Note: the PDK is modified. The flow below ran on ASAP7 with modified .lib files, in which the cells' delays, pin capacitances and power were randomly rescaled. The results are therefore not those of the original ASAP7. The other PDK files (.lef, .gds, wire RC) are unchanged.

--- config.mk ---
export PLATFORM = asap7
export DESIGN_NAME = imem_loader
export DESIGN_NICKNAME = d
export VERILOG_FILES = /design/src/rtl/imem_loader_pkg.sv /design/src/rtl/imem_loader_byte_packer.sv /design/src/rtl/imem_loader.sv
export SDC_FILE = /design/constraint.sdc
export NUM_CORES = 1
export LEC_CHECK = 0
export BC_NLDM_LIB_FILES = /design/modified/asap7sc7p5t_AO_RVT_FF_nldm_211120.lib /design/modified/asap7sc7p5t_INVBUF_RVT_FF_nldm_220122.lib /design/modified/asap7sc7p5t_OA_RVT_FF_nldm_211120.lib /design/modified/asap7sc7p5t_SIMPLE_RVT_FF_nldm_211120.lib /design/modified/asap7sc7p5t_SEQ_RVT_FF_nldm_220123.lib
export BUFFER_PORTS_ARGS = -buffer_cell BUFx2_ASAP7_75t_R
export CAP_MARGIN = 0
export CORE_UTILIZATION = 53
export CORNER = BC
export CTS_CLUSTER_DIAMETER = 25
export CTS_CLUSTER_SIZE = 24
export DETAILED_ROUTE_END_ITERATION = 12
export PLACE_DENSITY = 0.78
export SLEW_MARGIN = 40
export SYNTH_ARGS = -nofsm -noshare
export SYNTH_HDL_FRONTEND = slang
export SYNTH_SLANG_ARGS = --single-unit
--- constraint.sdc ---
# times in ps, capacitances in fF
create_clock -name clk -period 150 [get_ports clk]
set_input_delay 7.5 -clock clk [delete_from_list [all_inputs] [get_ports clk]]
set_output_delay 7.5 -clock clk [all_outputs]
set_load 1 [all_outputs]
--- src/rtl/imem_loader_pkg.sv ---
// Shared definitions for the instruction-memory loader and the memory it fills.
package imem_loader_pkg;
  localparam int DEF_ADDR_W = 9;
  localparam int DEF_DEPTH  = 512;
  localparam int DEF_DATA_W = 32;

  typedef enum logic [2:0] {
    ST_IDLE,
    ST_LOAD,
    ST_WRITE,
    ST_VERIFY,
    ST_DRAIN,
    ST_DONE
  } state_t;
endpackage

--- src/rtl/imem_loader_byte_packer.sv ---
// Little-endian byte-to-word assembler: bytes shift in from the top so byte 0 ends at the LSBs.
module imem_loader_byte_packer
  import imem_loader_pkg::*;
#(
  parameter int DATA_W = DEF_DATA_W
) (
  input  logic              clk,
  input  logic              rst_n,
  input  logic              clear,
  input  logic              byte_en,
  input  logic [7:0]        byte_in,
  output logic              last_byte,
  output logic [DATA_W-1:0] word,
  output logic              word_valid
);

  logic [1:0] byte_cnt;

  assign last_byte = (byte_cnt == 2'd3);

  // word_valid pulses the cycle after the 4th byte, when word holds the complete value
  always_ff @(posedge clk or negedge rst_n) begin
    if (!rst_n) begin
      byte_cnt   <= '0;
      word       <= '0;
      word_valid <= 1'b0;
    end else begin
      word_valid <= byte_en & last_byte;
      if (clear) begin
        byte_cnt <= '0;
      end else if (byte_en) begin
        byte_cnt <= byte_cnt + 2'd1;
        word     <= {byte_in, word[DATA_W-1:8]};
      end
    end
  end

endmodule

--- src/rtl/imem_loader.sv ---
// Loads a byte stream into instruction memory, reads it back to compare XOR checksums, then releases the CPU.
module imem_loader
  import imem_loader_pkg::*;
#(
  parameter int ADDR_W = DEF_ADDR_W,
  parameter int DEPTH  = DEF_DEPTH,
  parameter int DATA_W = DEF_DATA_W
) (
  input  logic              clk,
  input  logic              rst_n,
  input  logic              start,
  input  logic [ADDR_W:0]   num_words,
  input  logic [7:0]        in_data,
  input  logic              in_valid,
  output logic              in_ready,
  output logic [ADDR_W-1:0] imem_addr,
  output logic [DATA_W-1:0] imem_din,
  output logic              imem_wea,
  input  logic [DATA_W-1:0] imem_dout,
  output logic              busy,
  output logic              done,
  output logic              verify_err,
  output logic              cpu_run
);

  state_t            state, next_state;
  logic [ADDR_W-1:0] n_last, n_last_new;
  logic [ADDR_W:0]   n_clip;
  logic [DATA_W-1:0] wsum, rsum, rsum_final, word;
  logic              launch, byte_en, last_byte, at_last;

  assign in_ready   = (state == ST_LOAD);
  assign byte_en    = in_valid & in_ready;
  assign at_last    = (imem_addr == n_last);
  assign launch     = ((state == ST_IDLE) || (state == ST_DONE)) && start && (num_words != '0);
  assign n_clip     = (num_words > (ADDR_W+1)'(DEPTH)) ? (ADDR_W+1)'(DEPTH) : num_words;
  assign n_last_new = ADDR_W'(n_clip - (ADDR_W+1)'(1));
  assign rsum_final = rsum ^ imem_dout;
  assign imem_din   = word;

  imem_loader_byte_packer #(.DATA_W(DATA_W)) u_packer (
    .clk        (clk),
    .rst_n      (rst_n),
    .clear      (launch),
    .byte_en    (byte_en),
    .byte_in    (in_data),
    .last_byte  (last_byte),
    .word       (word),
    .word_valid (imem_wea)
  );

  always_ff @(posedge clk or negedge rst_n) begin
    if (!rst_n) state <= ST_IDLE;
    else        state <= next_state;
  end

  always_comb begin
    next_state = state;
    case (state)
      ST_IDLE, ST_DONE: if (launch) next_state = ST_LOAD;
      ST_LOAD:          if (byte_en && last_byte) next_state = ST_WRITE;
      ST_WRITE:         next_state = at_last ? ST_VERIFY : ST_LOAD;
      ST_VERIFY:        if (at_last) next_state = ST_DRAIN;
      ST_DRAIN:         next_state = ST_DONE;
      default:          next_state = ST_IDLE;
    endcase
  end

  // imem_addr doubles as the write word index and the verify read address
  always_ff @(posedge clk or negedge rst_n) begin
    if (!rst_n) begin
      n_last     <= '0;
      imem_addr  <= '0;
      wsum       <= '0;
      rsum       <= '0;
      verify_err <= 1'b0;
      cpu_run    <= 1'b0;
      busy       <= 1'b0;
      done       <= 1'b0;
    end else begin
      busy <= next_state inside {ST_LOAD, ST_WRITE, ST_VERIFY, ST_DRAIN};
      done <= (next_state == ST_DONE);
      case (state)
        ST_IDLE, ST_DONE: begin
          if (launch) begin
            n_last     <= n_last_new;
            imem_addr  <= '0;
            wsum       <= '0;
            rsum       <= '0;
            verify_err <= 1'b0;
            cpu_run    <= 1'b0;
          end
        end
        ST_WRITE: begin
          wsum      <= wsum ^ word;
          imem_addr <= at_last ? '0 : imem_addr + ADDR_W'(1);
        end
        ST_VERIFY: begin
          // read data lags the address by one cycle, so address 0 has nothing to fold in yet
          if (imem_addr != '0) rsum <= rsum_final;
          if (!at_last) imem_addr <= imem_addr + ADDR_W'(1);
        end
        ST_DRAIN: begin
          rsum       <= rsum_final;
          verify_err <= (wsum != rsum_final);
          cpu_run    <= (wsum == rsum_final);
        end
        default: ;
      endcase
    end
  end

endmodule
--- asap7_excerpts/config.mk ---
# Excerpt of asap7/config.mk
# The design's config.mk overrides what is set with ?=.
export DONT_USE_CELLS          = *x1p*_ASAP7* *xp*_ASAP7*
export DONT_USE_CELLS          += SDF* ICG*
export MIN_ROUTING_LAYER       ?= M2
export MIN_CLK_ROUTING_LAYER   ?= M4
export MAX_ROUTING_LAYER       ?= M7
--- asap7_excerpts/tech.lef ---
# Excerpt of asap7/lef/asap7_tech_1x_201209.lef
LAYER M1
  TYPE ROUTING ;
  DIRECTION VERTICAL ;
  PITCH 0.036 ;
  WIDTH 0.018 ;
END M1
LAYER M2
  TYPE ROUTING ;
  DIRECTION HORIZONTAL ;
  WIDTH 0.018 ;
  PITCH 0.045 0.036 ;
END M2
LAYER M3
  TYPE ROUTING ;
  DIRECTION VERTICAL ;
  PITCH 0.036 ;
  WIDTH 0.018 ;
END M3
LAYER M4
  TYPE ROUTING ;
  DIRECTION HORIZONTAL ;
  PITCH 0.048 ;
  WIDTH 0.024 ;
END M4
LAYER M5
  TYPE ROUTING ;
  DIRECTION VERTICAL ;
  PITCH 0.048 ;
  WIDTH 0.024 ;
END M5
LAYER M6
  TYPE ROUTING ;
  DIRECTION HORIZONTAL ;
  PITCH 0.064 ;
  WIDTH 0.032 ;
END M6
LAYER M7
  TYPE ROUTING ;
  DIRECTION VERTICAL ;
  PITCH 0.064 ;
  WIDTH 0.032 ;
  TYPE ROUTING ;
  DIRECTION VERTICAL ;
END M7
# Excerpt of asap7/lef/asap7sc7p5t_28_R_1x_220121a.lef
SITE asap7sc7p5t
  CLASS CORE ;
  SIZE 0.054 BY 0.270 ;
END asap7sc7p5t
--- asap7_excerpts/setRC.tcl ---
# Excerpt of asap7/setRC.tcl
# Resistance in kohm and capacitance in fF, per um of wire. Final timing uses extracted values instead.
set_layer_rc -layer M2 -resistance 4.62311E-02 -capacitance 1.84542E-01
set_layer_rc -layer M3 -resistance 3.63251E-02 -capacitance 1.53955E-01
set_layer_rc -layer M4 -resistance 2.03083E-02 -capacitance 1.89434E-01
set_layer_rc -layer M5 -resistance 1.93005E-02 -capacitance 1.71593E-01
set_layer_rc -layer M6 -resistance 1.18619E-02 -capacitance 1.76146E-01
set_layer_rc -layer M7 -resistance 1.25311E-02 -capacitance 1.47030E-01
set_wire_rc -signal -resistance 3.23151E-02 -capacitance 1.73323E-01
set_wire_rc -clock -resistance 5.13971E-02 -capacitance 1.44549E-01
--- asap7_excerpts/modified/cells.lib ---
/* modified .lib: these are not the original PDK's values */
/* An excerpt, not the whole library; the values are the modified ones that the flow read. It holds,
   for a selection of cell families, the type with the most instances after synthesis of run 1. Some
   cells of the worst setup path after layout of run 1 are included. Delay tables are given for some
   arcs of that path, cut to the rows and columns near its slews and loads. Of an arc's conditions,
   only those that set its delay on the path are kept. The other tables are samples, cut to their
   first index points. Units and nominal conditions, the same in each file, are given once.
   Everything else is left out. */
/* /design/modified/asap7sc7p5t_AO_RVT_FF_nldm_211120.lib (modified) */
library (asap7sc7p5t_AO_RVT_FF_nldm_211120) {
  delay_model : table_lookup;
  capacitive_load_unit (1,ff);
  leakage_power_unit : "1pW";
  time_unit : "1ps";
  voltage_unit : "1V";
  input_threshold_pct_fall : 50;
  input_threshold_pct_rise : 50;
  nom_voltage : 0.77;
  output_threshold_pct_fall : 50;
  output_threshold_pct_rise : 50;
  slew_lower_threshold_pct_fall : 10;
  slew_lower_threshold_pct_rise : 10;
  slew_upper_threshold_pct_fall : 90;
  slew_upper_threshold_pct_rise : 90;
  lu_table_template (delay_template_7x7_x1) {
    variable_1 : input_net_transition;
    variable_2 : total_output_net_capacitance;
  }
  cell (AO21x1_ASAP7_75t_R) {
    area : 0.08748;
    leakage_power () {
      value : 141.886;
    }
    pin (Y) {
      direction : output;
      function : "(A1 * A2) + (B)";
    }
    pin (A1) {
      direction : input;
      capacitance : 0.576607;
    }
    pin (A2) {
      direction : input;
      capacitance : 0.589781;
    }
    pin (B) {
      direction : input;
      capacitance : 0.590051;
    }
  }
  cell (AO22x2_ASAP7_75t_R) {
    area : 0.1458;
    pin (Y) {
      direction : output;
      function : "(A1 * A2) + (B1 * B2)";
      timing () {
        related_pin : "B1";
        timing_sense : positive_unate;
        timing_type : combinational;
        when : "(!A1 * A2 * B2)";
        cell_fall (delay_template_7x7_x1) {
          index_1 ("5, 10");
          index_2 ("1.44, 2.88");
          values ( \
            "12.0574, 13.673", \
            "12.9634, 14.5787" \
          );
        }
      }
    }
    pin (A1) {
      direction : input;
      capacitance : 0.532615;
    }
    pin (A2) {
      direction : input;
      capacitance : 0.578872;
    }
    pin (B1) {
      direction : input;
      capacitance : 0.566724;
    }
    pin (B2) {
      direction : input;
      capacitance : 0.603352;
    }
  }
}
/* /design/modified/asap7sc7p5t_INVBUF_RVT_FF_nldm_220122.lib (modified) */
library (asap7sc7p5t_INVBUF_RVT_FF_nldm_211120) {
  lu_table_template (delay_template_7x7_x1) {
    variable_1 : input_net_transition;
    variable_2 : total_output_net_capacitance;
  }
  cell (BUFx2_ASAP7_75t_R) {
    area : 0.0729;
    leakage_power () {
      value : 113.942;
    }
    pin (Y) {
      direction : output;
      function : "A";
    }
    pin (A) {
      direction : input;
      capacitance : 0.473174;
    }
  }
  cell (BUFx6f_ASAP7_75t_R) {
    area : 0.1458;
    pin (Y) {
      direction : output;
      function : "A";
      timing () {
        related_pin : "A";
        timing_sense : positive_unate;
        timing_type : combinational;
        cell_fall (delay_template_7x7_x1) {
          index_1 ("5, 10");
          index_2 ("5.76, 11.52, 23.04");
          values ( \
            "9.03924, 10.9029, 14.209", \
            "10.1892, 12.0666, 15.366" \
          );
        }
      }
    }
    pin (A) {
      direction : input;
      capacitance : 1.09319;
    }
  }
  cell (INVx1_ASAP7_75t_R) {
    area : 0.04374;
    leakage_power () {
      value : 88.7161;
    }
    pin (Y) {
      direction : output;
      function : "!A";
      timing () {
        related_pin : "A";
        timing_sense : negative_unate;
        timing_type : combinational;
        cell_rise (delay_template_7x7_x1) {
          index_1 ("5, 10, 20");
          index_2 ("0.72, 1.44, 2.88");
          values ( \
            "5.5599, 7.67398, 11.8137", \
            "7.14212, 9.4742, 13.5953", \
            "9.38125, 12.479, 17.3602" \
          );
        }
      }
    }
    pin (A) {
      direction : input;
      capacitance : 0.711065;
    }
  }
}
/* /design/modified/asap7sc7p5t_OA_RVT_FF_nldm_211120.lib (modified) */
library (asap7sc7p5t_OA_RVT_FF_nldm_211120) {
  lu_table_template (delay_template_7x7_x1) {
    variable_1 : input_net_transition;
    variable_2 : total_output_net_capacitance;
  }
  cell (OAI22x1_ASAP7_75t_R) {
    area : 0.1458;
    leakage_power () {
      value : 248.561;
    }
    pin (Y) {
      direction : output;
      function : "(!A1 * !A2) + (!B1 * !B2)";
      timing () {
        related_pin : "A2";
        timing_sense : negative_unate;
        timing_type : combinational;
        when : "(!A1 * B1 * !B2)";
        cell_rise (delay_template_7x7_x1) {
          index_1 ("5, 10");
          index_2 ("0.72, 1.44");
          values ( \
            "7.0055, 8.92044", \
            "8.42679, 10.2991" \
          );
        }
      }
    }
    pin (A1) {
      direction : input;
      capacitance : 1.30543;
    }
    pin (A2) {
      direction : input;
      capacitance : 1.45536;
    }
    pin (B1) {
      direction : input;
      capacitance : 1.20379;
    }
    pin (B2) {
      direction : input;
      capacitance : 1.36169;
    }
  }
}
/* /design/modified/asap7sc7p5t_SIMPLE_RVT_FF_nldm_211120.lib (modified) */
library (asap7sc7p5t_SIMPLE_RVT_FF_nldm_250407) {
  lu_table_template (delay_template_7x7) {
    variable_1 : input_net_transition;
    variable_2 : total_output_net_capacitance;
  }
  power_lut_template (power_template_7x7) {
    variable_1 : input_transition_time;
    variable_2 : total_output_net_capacitance;
  }
  cell (AND3x1_ASAP7_75t_R) {
    area : 0.08748;
    cell_leakage_power : 112.199;
    leakage_power () {
      value : 112.199;
    }
    pin (Y) {
      direction : output;
      function : "(A * B * C)";
      timing () {
        related_pin : "C";
        timing_sense : positive_unate;
        timing_type : combinational;
        cell_rise (delay_template_7x7) {
          index_1 ("10, 20");
          index_2 ("0.72, 1.44, 2.88");
          values ( \
            "18.8722, 21.6286, 26.3504", \
            "20.1428, 22.9083, 27.6429" \
          );
        }
      }
    }
    pin (A) {
      direction : input;
      capacitance : 0.522658;
    }
    pin (B) {
      direction : input;
      capacitance : 0.489958;
    }
    pin (C) {
      direction : input;
      capacitance : 0.516334;
    }
  }
  cell (MAJx2_ASAP7_75t_R) {
    area : 0.13122;
    cell_leakage_power : 184.012;
    leakage_power () {
      value : 184.012;
    }
    pin (Y) {
      direction : output;
      function : "(A * B) + (A * C) + (B * C)";
      timing () {
        related_pin : "A";
        timing_sense : positive_unate;
        timing_type : combinational;
        cell_rise (delay_template_7x7) {
          index_1 ("5, 10, 20");
          index_2 ("1.44, 2.88");
          values ( \
            "11.0522, 12.7622", \
            "12.0128, 13.7201", \
            "13.9129, 15.6151" \
          );
        }
      }
    }
    pin (A) {
      direction : input;
      capacitance : 0.726098;
    }
    pin (B) {
      direction : input;
      capacitance : 1.37577;
    }
    pin (C) {
      direction : input;
      capacitance : 1.18477;
    }
  }
  cell (NAND2x1_ASAP7_75t_R) {
    area : 0.08748;
    cell_leakage_power : 154.808;
    leakage_power () {
      value : 154.808;
    }
    pin (Y) {
      direction : output;
      function : "(!A) + (!B)";
      timing () {
        related_pin : "A";
        timing_sense : negative_unate;
        timing_type : combinational;
        cell_fall (delay_template_7x7) {
          index_1 ("10, 20, 40");
          index_2 ("1.44, 2.88, 5.76");
          values ( \
            "5.16095, 7.03458, 10.7138", \
            "6.01791, 8.15648, 11.9784", \
            "7.17652, 9.75385, 14.1167" \
          );
        }
      }
      internal_power () {
        related_pin : "B";
        rise_power (power_template_7x7) {
          index_1 ("5, 10");
          index_2 ("0.72, 1.44");
          values ( \
            "0.264172, 0.288825", \
            "0.24094, 0.26233" \
          );
        }
      }
    }
    pin (A) {
      direction : input;
      capacitance : 0.981872;
    }
    pin (B) {
      direction : input;
      capacitance : 0.9833;
    }
  }
  cell (NOR2x1_ASAP7_75t_R) {
    area : 0.08748;
    cell_leakage_power : 57.7999;
    leakage_power () {
      value : 57.7999;
    }
    pin (Y) {
      direction : output;
      function : "(!A * !B)";
      timing () {
        related_pin : "A";
        timing_sense : negative_unate;
        timing_type : combinational;
        cell_rise (delay_template_7x7) {
          index_1 ("5, 10, 20");
          index_2 ("0.72, 1.44");
          values ( \
            "4.53052, 5.7919", \
            "5.3443, 6.64594", \
            "6.39271, 7.94462" \
          );
        }
      }
    }
    pin (A) {
      direction : input;
      capacitance : 0.947813;
    }
    pin (B) {
      direction : input;
      capacitance : 0.960645;
    }
  }
  cell (OR3x1_ASAP7_75t_R) {
    area : 0.08748;
    cell_leakage_power : 173.28;
    leakage_power () {
      value : 173.28;
    }
    pin (Y) {
      direction : output;
      function : "(A) + (B) + (C)";
      timing () {
        related_pin : "A";
        timing_sense : positive_unate;
        timing_type : combinational;
        cell_rise (delay_template_7x7) {
          index_1 ("5, 10");
          index_2 ("0.72, 1.44, 2.88");
          values ( \
            "7.08973, 8.56693, 11.3357", \
            "8.08846, 9.56753, 12.3416" \
          );
        }
      }
    }
    pin (A) {
      direction : input;
      capacitance : 0.588326;
    }
    pin (B) {
      direction : input;
      capacitance : 0.551868;
    }
    pin (C) {
      direction : input;
      capacitance : 0.581641;
    }
  }
  cell (TIEHIx1_ASAP7_75t_R) {
    area : 0.04374;
    cell_leakage_power : 1.41835;
    leakage_power () {
      value : 1.41835;
    }
    pin (H) {
      direction : output;
      function : "1";
    }
  }
  cell (XNOR2x2_ASAP7_75t_R) {
    area : 0.16038;
    cell_leakage_power : 353.496;
    leakage_power () {
      value : 353.496;
    }
    pin (Y) {
      direction : output;
      function : "(A * B) + (!A * !B)";
      timing () {
        related_pin : "A";
        timing_sense : non_unate;
        timing_type : combinational;
        cell_rise (delay_template_7x7) {
          index_1 ("5, 10, 20");
          index_2 ("1.44, 2.88");
          values ( \
            "18.8691, 20.9325", \
            "19.9205, 21.9888", \
            "21.7607, 23.8263" \
          );
        }
      }
      internal_power () {
        related_pin : "B";
        rise_power (power_template_7x7) {
          index_1 ("5, 10, 20");
          index_2 ("1.44, 2.88, 5.76");
          values ( \
            "0.960945, 0.97611, 0.98898", \
            "0.951765, 0.966023, 0.97968", \
            "0.9462, 0.960743, 0.974527" \
          );
        }
      }
    }
    pin (A) {
      direction : input;
      capacitance : 0.909082;
    }
    pin (B) {
      direction : input;
      capacitance : 0.852046;
    }
  }
}
/* /design/modified/asap7sc7p5t_SEQ_RVT_FF_nldm_220123.lib (modified) */
library (asap7sc7p5t_SEQ_RVT_FF_nldm_220123) {
  lu_table_template (delay_template_7x7) {
    variable_1 : input_net_transition;
    variable_2 : total_output_net_capacitance;
  }
  power_lut_template (passive_power_template_7x1) {
    variable_1 : input_transition_time;
  }
  cell (DFFASRHQNx1_ASAP7_75t_R) {
    area : 0.37908;
    leakage_power () {
      value : 270.753;
    }
    pin (QN) {
      direction : output;
      function : "IQN";
      timing () {
        related_pin : "CLK";
        timing_sense : non_unate;
        timing_type : rising_edge;
        cell_rise (delay_template_7x7) {
          index_1 ("5, 10, 20");
          index_2 ("0.72, 1.44, 2.88");
          values ( \
            "23.2747, 25.4998, 29.1724", \
            "24.2292, 26.4606, 30.135", \
            "25.9351, 28.1668, 31.8409" \
          );
        }
      }
    }
    pin (CLK) {
      direction : input;
      capacitance : 0.608814;
      internal_power () {
        when : "(!D * !RESETN * !SETN * !QN)";
        rise_power (passive_power_template_7x1) {
          index_1 ("5, 10");
          values ( \
            "0.237495, 0.234059" \
          );
        }
      }
    }
    pin (D) {
      direction : input;
      capacitance : 0.754349;
    }
    pin (RESETN) {
      direction : input;
      capacitance : 0.97152;
    }
    pin (SETN) {
      direction : input;
      capacitance : 1.409;
    }
    ff (IQN,IQNN) {
      clear : "!SETN";
      clocked_on : "CLK";
      next_state : "!D";
      preset : "!RESETN";
    }
  }
}
# results with the modified .lib
; ---- Word-level counts from Yosys, hierarchy flattened
; Cells that the tools add are included.
[totals]
register_bits = 124
in_bits = 54
out_inout_bits = 47
word_cells = 77
[op_classes]
add_sub_neg = 3
order_cmp = 1
eq_ne = 17
mux = 19
n_bitwise = 5
n_reduce_logical = 20
[ops]
columns = operator, n
row1 = case mux 32 bit (3 select lines), 1
row2 = two-way mux 32 bit, 2
row3 = case mux 32 bit (2 select lines), 1
row4 = XOR 32 bit, 2
row5 = two-way mux 9 bit, 4
row6 = equality test 32 bit, 1
row7 = inequality test 32 bit, 1
row8 = case mux 9 bit (3 select lines), 1
row9 = case mux 3 bit (5 select lines), 1
row10 = equality test 3 x 2 -> 1 bit (second input constant), 4
row11 = equality test 3 bit (second input constant), 4
row12 = greater-than comparator 10 bit (second input constant), 1
row13 = nonzero test 10 bit, 1
row14 = adder 9 x 1 -> 9 bit (second input constant), 1
row15 = equality test 9 bit, 1
row16 = two-way mux 3 bit, 3
row17 = nonzero test 9 bit, 1
row18 = subtractor 9 x 1 -> 9 bit (second input constant), 1
row19 = AND reduction 2 bit, 4
row20 = equality test 3 x 1 -> 1 bit (second input constant), 2
row21 = two-way mux 2 bit, 3
row22 = inequality test 2 bit (second input constant), 3
row23 = AND reduction 3 bit, 2
row24 = nonzero test 2 bit, 3
row25 = 12 further kinds, 17

; ---- Logic depth before layout (Yosys ltp)
; Gate-level depths: netlist of run 1.
[logic_depth]
ltp_word = 8
mapped_depth = 8
ltp_nobuf = 6

; ---- Cells and area by module
; A second synthesis of run 1 with hierarchy kept.
[hier_totals]
hier_cells = 718
hier_area_um2 = 106.172
[by_module_without_submodules]
columns = mod, n_inst, cells_per_inst, area_each_um2, seq_area_each_um2
row1 = imem_loader, 1, 566, 83.004, 33.738
row2 = imem_loader_byte_packer, 1, 152, 23.168, 13.268

; ---- Worst setup path after synthesis of run 1
; No wires, ideal clock.
[synth_timing]
path_type = flip-flop to flip-flop
start = register state[0]
end = register u_packer.word[10]
setup_time_ps = 9.2
arrival_ps = 156.1
required_ps = 140.8
path_slack_ps = -15.4
path_stages_with_launch = 8
path_buffers = 3
synth_period_minus_slack_ps = 165.4
cell_sequence = DFFASRHQNx1 -> INVx1 -> AND3x1 -> BUFx3 -> AND2x2 -> BUFx2 -> BUFx2 -> OA21x2
[synth_via]
elab_cells_between_ends = 9
cone_classes = eq/ne (2) / bitwise (2) / reduce/logical (5)
[synth_rtl]
columns = item, line_no
row1 = "start, declared", imem_loader.sv:26  ; state_t state, next_state;
row2 = "start signal, assigned", imem_loader.sv:54  ; else state <= next_state;
row3 = equality test 3 x 1 -> 1 bit, imem_loader.sv:32  ; assign in_ready = (state == ST_LOAD);
row4 = named net in_ready, imem_loader.sv:15  ; output logic in_ready,
row5 = AND 1 bit, imem_loader.sv:33  ; assign byte_en = in_valid & in_ready;
row6 = AND reduction 2 bit (no source line), -
row7 = "end signal, assigned", imem_loader_byte_packer.sv:33  ; word <= {byte_in, word[DATA_W-1:8]};
row8 = "end, declared", imem_loader_byte_packer.sv:13  ; output logic [DATA_W-1:0] word,
; The timed path passes the listed nets, and every way through them passes these cells.
; A chain may end at the register's enable or synchronous reset.

; ---- Final worst setup path of run 1
[layout_timing]
start = register imem_addr[0]
end = register rsum[9]
[layout_via]
elab_chain_cells = 3
[layout_rtl]
columns = item, line_no
row1 = "start, declared", imem_loader.sv:16  ; output logic [ADDR_W-1:0] imem_addr,
row2 = "start signal, assigned", imem_loader.sv:96  ; imem_addr <= at_last ? '0 : imem_addr + ADDR_W'(1);
row3 = "start signal, assigned", imem_loader.sv:101  ; if (!at_last) imem_addr <= imem_addr + ADDR_W'(1);
row4 = nonzero test 9 bit, imem_loader.sv:100  ; if (imem_addr != '0) rsum <= rsum_final;
row5 = inequality test 2 bit (no source line), -
row6 = AND reduction 3 bit (no source line), -
row7 = "end signal, assigned", imem_loader.sv:100
row8 = "end signal, assigned", imem_loader.sv:104  ; rsum <= rsum_final;
row9 = "end, declared", imem_loader.sv:29  ; logic [DATA_W-1:0] wsum, rsum, rsum_final, word;
; No other way between the ends.

; ---- Cells and area after synthesis of run 1, for the excerpt's cell types
[synth_cell_usage]
columns = lib_cell, n, area_um2
row1 = DFFASRHQNx1, 124, 47.006
row2 = NAND2x1, 65, 5.686
row3 = XNOR2x2, 62, 9.944
row4 = INVx1, 62, 2.712
row5 = AND3x1, 50, 4.374
row6 = AO21x1, 47, 4.112
row7 = OR3x1, 41, 3.587
row8 = OAI22x1, 35, 5.103
row9 = BUFx2, 34, 2.479
row10 = NOR2x1, 9, 0.787
row11 = BUFx6f, 1, 0.146
row12 = MAJx2, 1, 0.131
row13 = TIEHIx1, 1, 0.044
row14 = other types (21), 149, 17.321
row15 = all cells, 681, 103.431

; ---- Worst setup path after layout of run 1, arc by arc
; Loads are pin plus wire capacitance. Wire resistance can move a delay away from a plain table lookup.
[layout_path_start]
path_type = flip-flop to flip-flop
launch_clk_at_ps = 37.5
[layout_path_arcs]
columns = lib_cell, arc, edges, input_wire_delay_ps, in_slew_ps, fanout, load_fF, cell_delay_ps
row1 = DFFASRHQNx1, CLK to QN, rise to rise, 0.0, 7.8, 3, 2.84, 29.5
row2 = AND4x1, A to Y, rise to rise, 0.4, 17.4, 1, 0.62, 23.0
row3 = AND3x1, C to Y, rise to rise, 0.0, 10.2, 1, 1.18, 20.6
row4 = NAND2x1, A to Y, rise to fall, 0.1, 12.7, 2, 1.96, 6.0
row5 = AO22x2, B1 to Y, fall to fall, 0.2, 8.2, 2, 2.16, 13.4
row6 = BUFx6f, A to Y, fall to fall, 0.2, 6.7, 18, 14.69, 9.5
row7 = AO21x1, A2 to Y, fall to fall, 5.8, 21.2, 1, 1.67, 13.1
row8 = OAI22x1, A2 to Y, fall to rise, 0.2, 7.8, 1, 0.52, 7.3
row9 = BUFx2, A to Y, rise to rise, 0.0, 16.8, 1, 0.87, 10.4
[layout_capture]
arrival_ps = 177.1
required_ps = 178.7
path_slack_ps = 1.6

# results with the modified .lib
==> results of run 1 <==
[stage by stage]
| stage | util | hold slack [ps] | instance area (sq um) | setup TNS [ps] |
|---|---|---|---|---|
| after floorplan | - | -3.15 | 109 | 0 |
| after global placement | 0.649 | 20.3 | 124 | 0 |
| after detailed placement | 0.649 | 20.8 | 124 | 0 |
| after CTS | 0.739 | 0.173 | 142 | 0 |
| after global routing | 0.745 | 0.685 | 143 | -1.98 |
| final | 0.745 | 1.49 | 143 | 0 |
[cells in the mapped netlist]
cell,n
TIEHIx1,1
BUFx6f,1
AO221x1,4
AND4x1,7
NAND3x1,2
NAND2x1,65
AO22x1,5
OR5x1,1
DFFASRHQNx1,124
OR4x1,18
BUFx4,1
BUFx2,34
AND3x2,1
AOI22x1,1
AND2x2,7
OAI22x1,35
AO31x2,5
NOR2x1,9
MAJx2,1
OA21x2,33
AO32x1,1
OR3x1,41
BUFx3,3
OA211x2,6
OAI21x1,33
INVx1,62
AOI21x1,4
AO33x2,1
AO21x1,47
XOR2x2,8
OR2x2,7
AND3x1,50
XNOR2x2,62
NOR3x1,1
[flip-flops by register name, indices dropped and copies added (netlist names)]
signal	count
rsum	32
u_packer.word	32
wsum	32
imem_addr	9
n_last	9
state	3
u_packer.byte_cnt	2
busy	1
cpu_run	1
done	1
u_packer.word_valid	1
verify_err	1
[tightest hold or removal path, delay by kind of cell]
family / cells / cell delay, ps
AO/OA/AOI/OAI: 2 / 15
buffers and inverters: 3 / 25
[layout by cell type, fill, tap and decap left out, types with 5 or more instances in the layout]
cell           n
OAI22x1       35
AO21x1        47
OA21x2        33
XNOR2x2       62
OR2x2          7
INVx5          6
BUFx2        265
AND3x1        50
BUFx10        17
OR3x1         41
AO31x2         5
AND4x1         7
NAND2x1       64
XOR2x2         8
OAI21x1       33
INVx1         61
OR4x1         18
DFFASRHQNx1  124
BUFx3         76
AND2x2         7
BUFx6f        16
OA211x2        6
NOR2x1         9
TIEHIx1      124
[worst min path at each step]
stage / end / slack (ps) / cells after the start
after floorplan: busy$_DFF_PN0_ / -3 / 0
after global placement: rsum[7]$_DFFE_PN0P_ / 20 / 3
after detailed placement: rsum[1]$_DFFE_PN0P_ / 21 / 3
after CTS: rsum[24]$_DFFE_PN0P_ / 0.2 / 5
after global routing: rsum[17]$_DFFE_PN0P_ / 0.7 / 5
final: rsum[17]$_DFFE_PN0P_ / 1 / 5
[per-layer routing]
| layer | vias up | GRT usage |
|---|---|---|
| M1 | 3141 | - |
| M7 | - | 0 |
| M2 | 4644 | 0.278 |
| M5 | 0 | 0.0319 |
| M3 | 712 | 0.233 |
| M6 | 0 | 0 |
| M4 | 75 | 0.0315 |
[logic make-up (layout without fill, tap and decap cells)]
group	after synthesis	count (layout)
and+or+nand+nor	209	209
xor gates and xnor gates	70	70
other	1	124
DFF	124	124
adders and majority gates	1	1
AOI/OAI and AO/OA	175	175
buffers and inverters	101	453
[area by class of cell]
cell class / instances / area [sq um] / area share
clock buffer: 19 / 3.83 / 0.0268
clock inverter: 13 / 1.66 / 0.0116
inverter: 62 / 2.73 / 0.0191
multi-input combinational: 455 / 50.8 / 0.355
sequential: 124 / 47.0 / 0.329
tap: 102 / 2.97 / 0.0208
tie: 124 / 5.42 / 0.0379
timing repair buffer: 359 / 28.6 / 0.200
[power by group through the flow]
stage	combinational, uW	sequential (uW)	clock, uW
after floorplan	2460	1930	0
after global placement	3160	1960	0
after detailed placement	3190	1960	0
after CTS	3460	1960	1230
after global routing	3650	2010	1270
final	3500	1980	1230
[timing repair]
action                                  in CTS  in global routing
endpoints found under the setup margin       0                 25
gates resized for setup                      0                  3
hold buffers                               164                 13
hold endpoints to repair                    74                 13
setup buffers                                0                 11
==> results_dict.tcl, run 1 <==
set metrics [dict create \
    switching_power_uw 2880 \
    synth.avg_cell_area_sq_um 0.152 \
    grtUsageTotal 0.117 \
    worst_slack_ps 1.63 \
    post-route-period-util 0.989 \
    place_inst 1050 \
    final_hold_viol_count 0 \
    layout-drive-gt1-share 0.454 \
    seqPwrFrac 0.295 \
    tightest_slew_ps 53.0 \
    wl_m2_microns 878 \
    relSlewSlack 0.834 \
    rsz0062_at_grt "true" \
    cts_tree "built" \
    regToRegStartpoint "imem_addr[0]$_DFFE_PN0P_" \
    end_kind "flip-flop" \
    startpoint "imem_addr[0]$_DFFE_PN0P_" \
    synth_top_cell_by_area "DFFASRHQNx1" \
    crit_required_ps 179 \
    core_area_sq_um 192 \
    ant_nets 0 \
    pre_cts_ws_ps 4.60 \
    num_io_pins 101 \
    wl_m3_mm 1.22 \
    grt_pass1_wl_mm 3.90 \
    syn_area_sq_um 103 \
    path_cells "AND4x1 > AND3x1 > NAND2x1 > AO22x2 > BUFx6f > AO21x1 > OAI22x1 > BUFx2" \
    p_sw_frac 0.430 \
    p_leak_uw 0.139 \
    vdd_ir_drop_max_v 0.0133 \
    pwr-share-clk 0.184 \
    cts_root_buf "BUFx4" \
    cts.clk_slew.worst_paths_ps 9 \
    viasPerCell 6.81 \
    synth_cells 681 \
    path_max_fanout 18 \
    numCtsBuffers 17 \
    critPathBufInv 2 \
    fmax_ghz 6.74 \
    place_congestion 0.559 \
    wl_per_cell_microns 1.96 \
    min_from "imem_dout[17]" \
    maxCapViolations 0 \
    finalSetupViolCount 0 \
    r2r-end "rsum[9]$_DFFE_PN0P_" \
    htree_levels 4 \
    p_int_uw 3820 \
    cp_slowest_cell "DFFASRHQNx1" \
    rrSetupSlack_ps 2 \
    synth_comb_area_leader "compound AO/OA/AOI/OAI gates" \
    crit_path_max_incr_delay_ps 29 \
    portBuffers 100 \
    grt_max_degree 35 \
    insertion_delay_ps 39 \
    cts_num_sinks 124 \
    critical-path-top-delay-family "simple AND/OR/NAND/NOR gates" \
    yosys_warnings 1 \
    yosysSeqAreaShare 0.454 \
    finalClockSkew_ps 3.57 \
    drtIter0Drc 196 \
    area_delta_synth_final_pct 38.3 \
    synth_compound_area_frac 0.197 \
    combPwrFrac 0.521 \
    synth_fa_ha_area_frac 0.00127 \
    holdCritPathClass "in2reg" \
    path_class "reg2reg" \
    grt-ovfl-total 0 \
    slew_viol_final 0 \
    grt_pass1_vias 7941 \
    crit_arrival_ps 177 \
    routed.top_layer "M5" \
    dieHeight_microns 16.0 \
    cts_buffer_depth 2 \
    yosys-top-cells-area "DFFASRHQNx1 45%, XNOR2x2 9.6%, NAND2x1 5.5%" \
    period_needed_ps 148 \
    rows 51 \
    power.total_uw 6710 \
    endpoint "rsum[9]$_DFFE_PN0P_" \
    vias 8572 \
    die_w_microns 16.0 \
    synth-simple-area-share 0.183 \
    wl_m4_microns 295 \
    layout.nets 1197 \
    synth_cell_types 34 \
    cp.depth 8 \
    antennaDiodeCount 0 \
    routed_wl_mm 2.47 \
    status "complete, no violations" \
    reg2reg_depth 8 \
    synth_seq_cells 124 \
    fillers 863 \
    synth_xor_area_frac 0.109 \
    start_util 0.539 \
    dpl.hpwl_mm 1.64 \
    die-area_sq_um 255 \
    layoutNonFillerInstCount 1258 \
    worst_setup_path_start_kind "flip-flop" \
    power_density_mw_per_mm2 46900 \
    drt_pre_antenna_iters 4 \
    route.detailed.drc 0 \
    synth_top_area_share 0.454 \
]
Note: power is estimated with default switching activity, not from simulation.
==> inputs of run 2 (changes only) <==
--- a/config.mk
+++ b/config.mk
@@ -13,7 +13,7 @@
 export CTS_CLUSTER_DIAMETER = 25
 export CTS_CLUSTER_SIZE = 24
 export DETAILED_ROUTE_END_ITERATION = 12
-export PLACE_DENSITY = 0.78
+export PLACE_DENSITY = 0.82
 export SLEW_MARGIN = 40
 export SYNTH_ARGS = -nofsm -noshare
 export SYNTH_HDL_FRONTEND = slang
# results with the modified .lib
==> run 2 against run 1 <==
Against the previous run: the flow now finishes with violations (negative hold slack, negative setup slack); critical path depth down 1; combinational power about the same; sequential power about the same; utilization down 0.72 points; register-to-register slack worse by 5 ps; first-iteration DRC count up 32%; critical endpoint is now rsum[13]$_DFFE_PN0P_; largest power group unchanged; highest routed layer unchanged.
==> results_dict.tcl, run 2 (same netlist as run 1, synthesis figures left out) <==
set metrics [dict create \
    seqPwrFrac 0.295 \
    grtUsageTotal 0.124 \
    placed_area_sq_um 124 \
    vdd_ir_drop_max_v 0.0139 \
    num_io_pins 101 \
    relSlewSlack 0.853 \
    regToRegStartpoint "imem_addr[7]$_DFFE_PN0P_" \
    path_max_fanout 32 \
    die-area_sq_um 255 \
    reg2reg_depth 7 \
    layout.nets 1188 \
    holdPathEnd "n_last[0]$_DFFE_PN0P_" \
    grt_max_degree 35 \
    combPwrFrac 0.525 \
    hold_depth 4 \
    worst_slack_ps -3.01 \
    path_class "reg2reg" \
    p_int_uw 3780 \
    p_leak_uw 0.138 \
    antennaDiodeCount 0 \
    min_from "num_words[0]" \
    cts.clk_slew.worst_paths_ps 9 \
    portBuffers 100 \
    crit_arrival_ps 180 \
    grt_busiest_layer "M2" \
    drtIter0Drc 259 \
    finalSetupViolCount 9 \
    start_util 0.539 \
    cts_num_sinks 124 \
    insertion_delay_ps 41 \
    grt_pass1_vias 8005 \
    m3_usage 0.262 \
    rsz0062_at_grt "true" \
    switching_power_uw 2900 \
    holdCritPathClass "in2reg" \
    cts_root_buf "BUFx4" \
    final_hold_viol_count 3 \
    p_sw_frac 0.434 \
    cts_tree "built" \
    period_needed_ps 153 \
    grt_use_m2 0.278 \
    r2r-end "rsum[13]$_DFFE_PN0P_" \
    layout-drive-gt1-share 0.449 \
    crit_required_ps 177 \
    crit_path_max_incr_delay_ps 29 \
    pre_cts_ws_ps 3.22 \
    rows 51 \
    grt_pass1_wl_mm 4.05 \
    gr-usage-m4 0.0346 \
    pwr-share-clk 0.180 \
    area_delta_synth_final_pct 36.9 \
    slew_viol_final 0 \
    reg.largest.list "rsum x32, u_packer.word x32, wsum x32" \
    maxCapViolations 0 \
    status "finished with violations" \
    die_w_microns 16.0 \
    drt_pre_antenna_iters 4 \
    tightest_slew_ps 47.1 \
    stdcell_area_sq_um 142 \
    layoutNonFillerInstCount 1248 \
    post-route-period-util 1.02 \
    vias 8801 \
    routed_wl_mm 2.68 \
    rrSetupSlack_ps -3 \
    route.detailed.drc 0 \
    core_area_sq_um 192 \
    worst_setup_path_start_kind "flip-flop" \
    whs_ps -0.410 \
    end_kind "flip-flop" \
    finalClockSkew_ps 5.55 \
    cp_slowest_cell "DFFASRHQNx1" \
    utilization 0.738 \
    power_density_mw_per_mm2 47200 \
    grt-ovfl-total 0 \
    fmax_ghz 6.54 \
    ant_nets 0 \
    wl_per_cell_microns 2.15 \
    path_cells "AND4x1 > AND3x1 > NAND2x1 > AO22x2 > BUFx12f > AO21x1 > OAI22x1" \
    place_congestion 0.567 \
    numCtsBuffers 17 \
    htree_levels 4 \
    dieHeight_microns 16.0 \
    final_common_cell "BUFx2" \
    cts_buffer_depth 2 \
    viasPerCell 7.05 \
    violations "negative hold slack, negative setup slack" \
    place_inst 1046 \
    dpl.hpwl_mm 1.67 \
    layout_common_cells "259 x BUFx2, 124 x DFFASRHQNx1, 124 x TIEHIx1, 77 x BUFx3, 64 x NAND2x1" \
]
-- run 2: cell types whose count changed in the layout (fill, tap and decap cells not counted), sizes merged --
| cell | change |
|---|---|
| CKINVDC | -2 |
| BUF | -8 |
-- run 2: final cells by class --
cell class	instances	area (sq um)
Clock buffer	20	3.95
Clock inverter	11	1.01
Fill cell	792	50.2
Inverter	62	2.73
Multi-Input combinational cell	455	50.8
Sequential cell	124	47.0
Tap cell	102	2.97
Tie cell	124	5.42
Timing Repair Buffer	350	27.8
-- run 2: how the worst max path moves through the flow --
stage,startpoint,end,depth (start not counted)
final,imem_addr[7]$_DFFE_PN0P_,rsum[13]$_DFFE_PN0P_,7
after global routing,imem_addr[2]$_DFFE_PN0P_,imem_addr[7]$_DFFE_PN0P_,7
after CTS,imem_addr[2]$_DFFE_PN0P_,imem_addr[7]$_DFFE_PN0P_,7
after detailed placement,imem_addr[2]$_DFFE_PN0P_,imem_addr[7]$_DFFE_PN0P_,7
after global placement,imem_addr[2]$_DFFE_PN0P_,imem_addr[7]$_DFFE_PN0P_,7
after floorplan,imem_addr[2]$_DFFE_PN0P_,imem_addr[3]$_DFFE_PN0P_,8
-- run 2: what timing repair did --
item / CTS / global route
endpoints found under the hold margin: 64 / 8
hold buffers: 156 / 2
gates resized for setup: 0 / 3
endpoints found under the setup margin: 0 / 40
setup buffers: 0 / 12
-- run 2: power by group through the flow --
stage	Combinational [uW]	Sequential [uW]	Clock (uW)
after CTS	3400	1950	1200
after global placement	3170	1940	0
after detailed placement	3210	1950	0
after floorplan	2460	1930	0
final	3510	1970	1200
after global routing	3620	2000	1240
-- run 2: critical path, delay by kind of cell, from the launching register on --
family	cells	cell delay [ps]
simple gates	3	53
flops	1	29
buf+inv	1	10
compound gates	3	39
-- run 2: stage by stage --
stage,power [uW],TNS (ps)
floorplan,4390,0
global placement,5100,0
detailed placement,5160,0
CTS,6540,0
global route,6860,-27.2
finish,6680,-7.49
-- run 2: metal layers --
metal  part of all wire  wire length [microns]
M7                    0                      0
M5                0.031                     82
M6                    0                      0
M3                 0.52                   1380
M4                 0.14                    378
M2                 0.31                    837
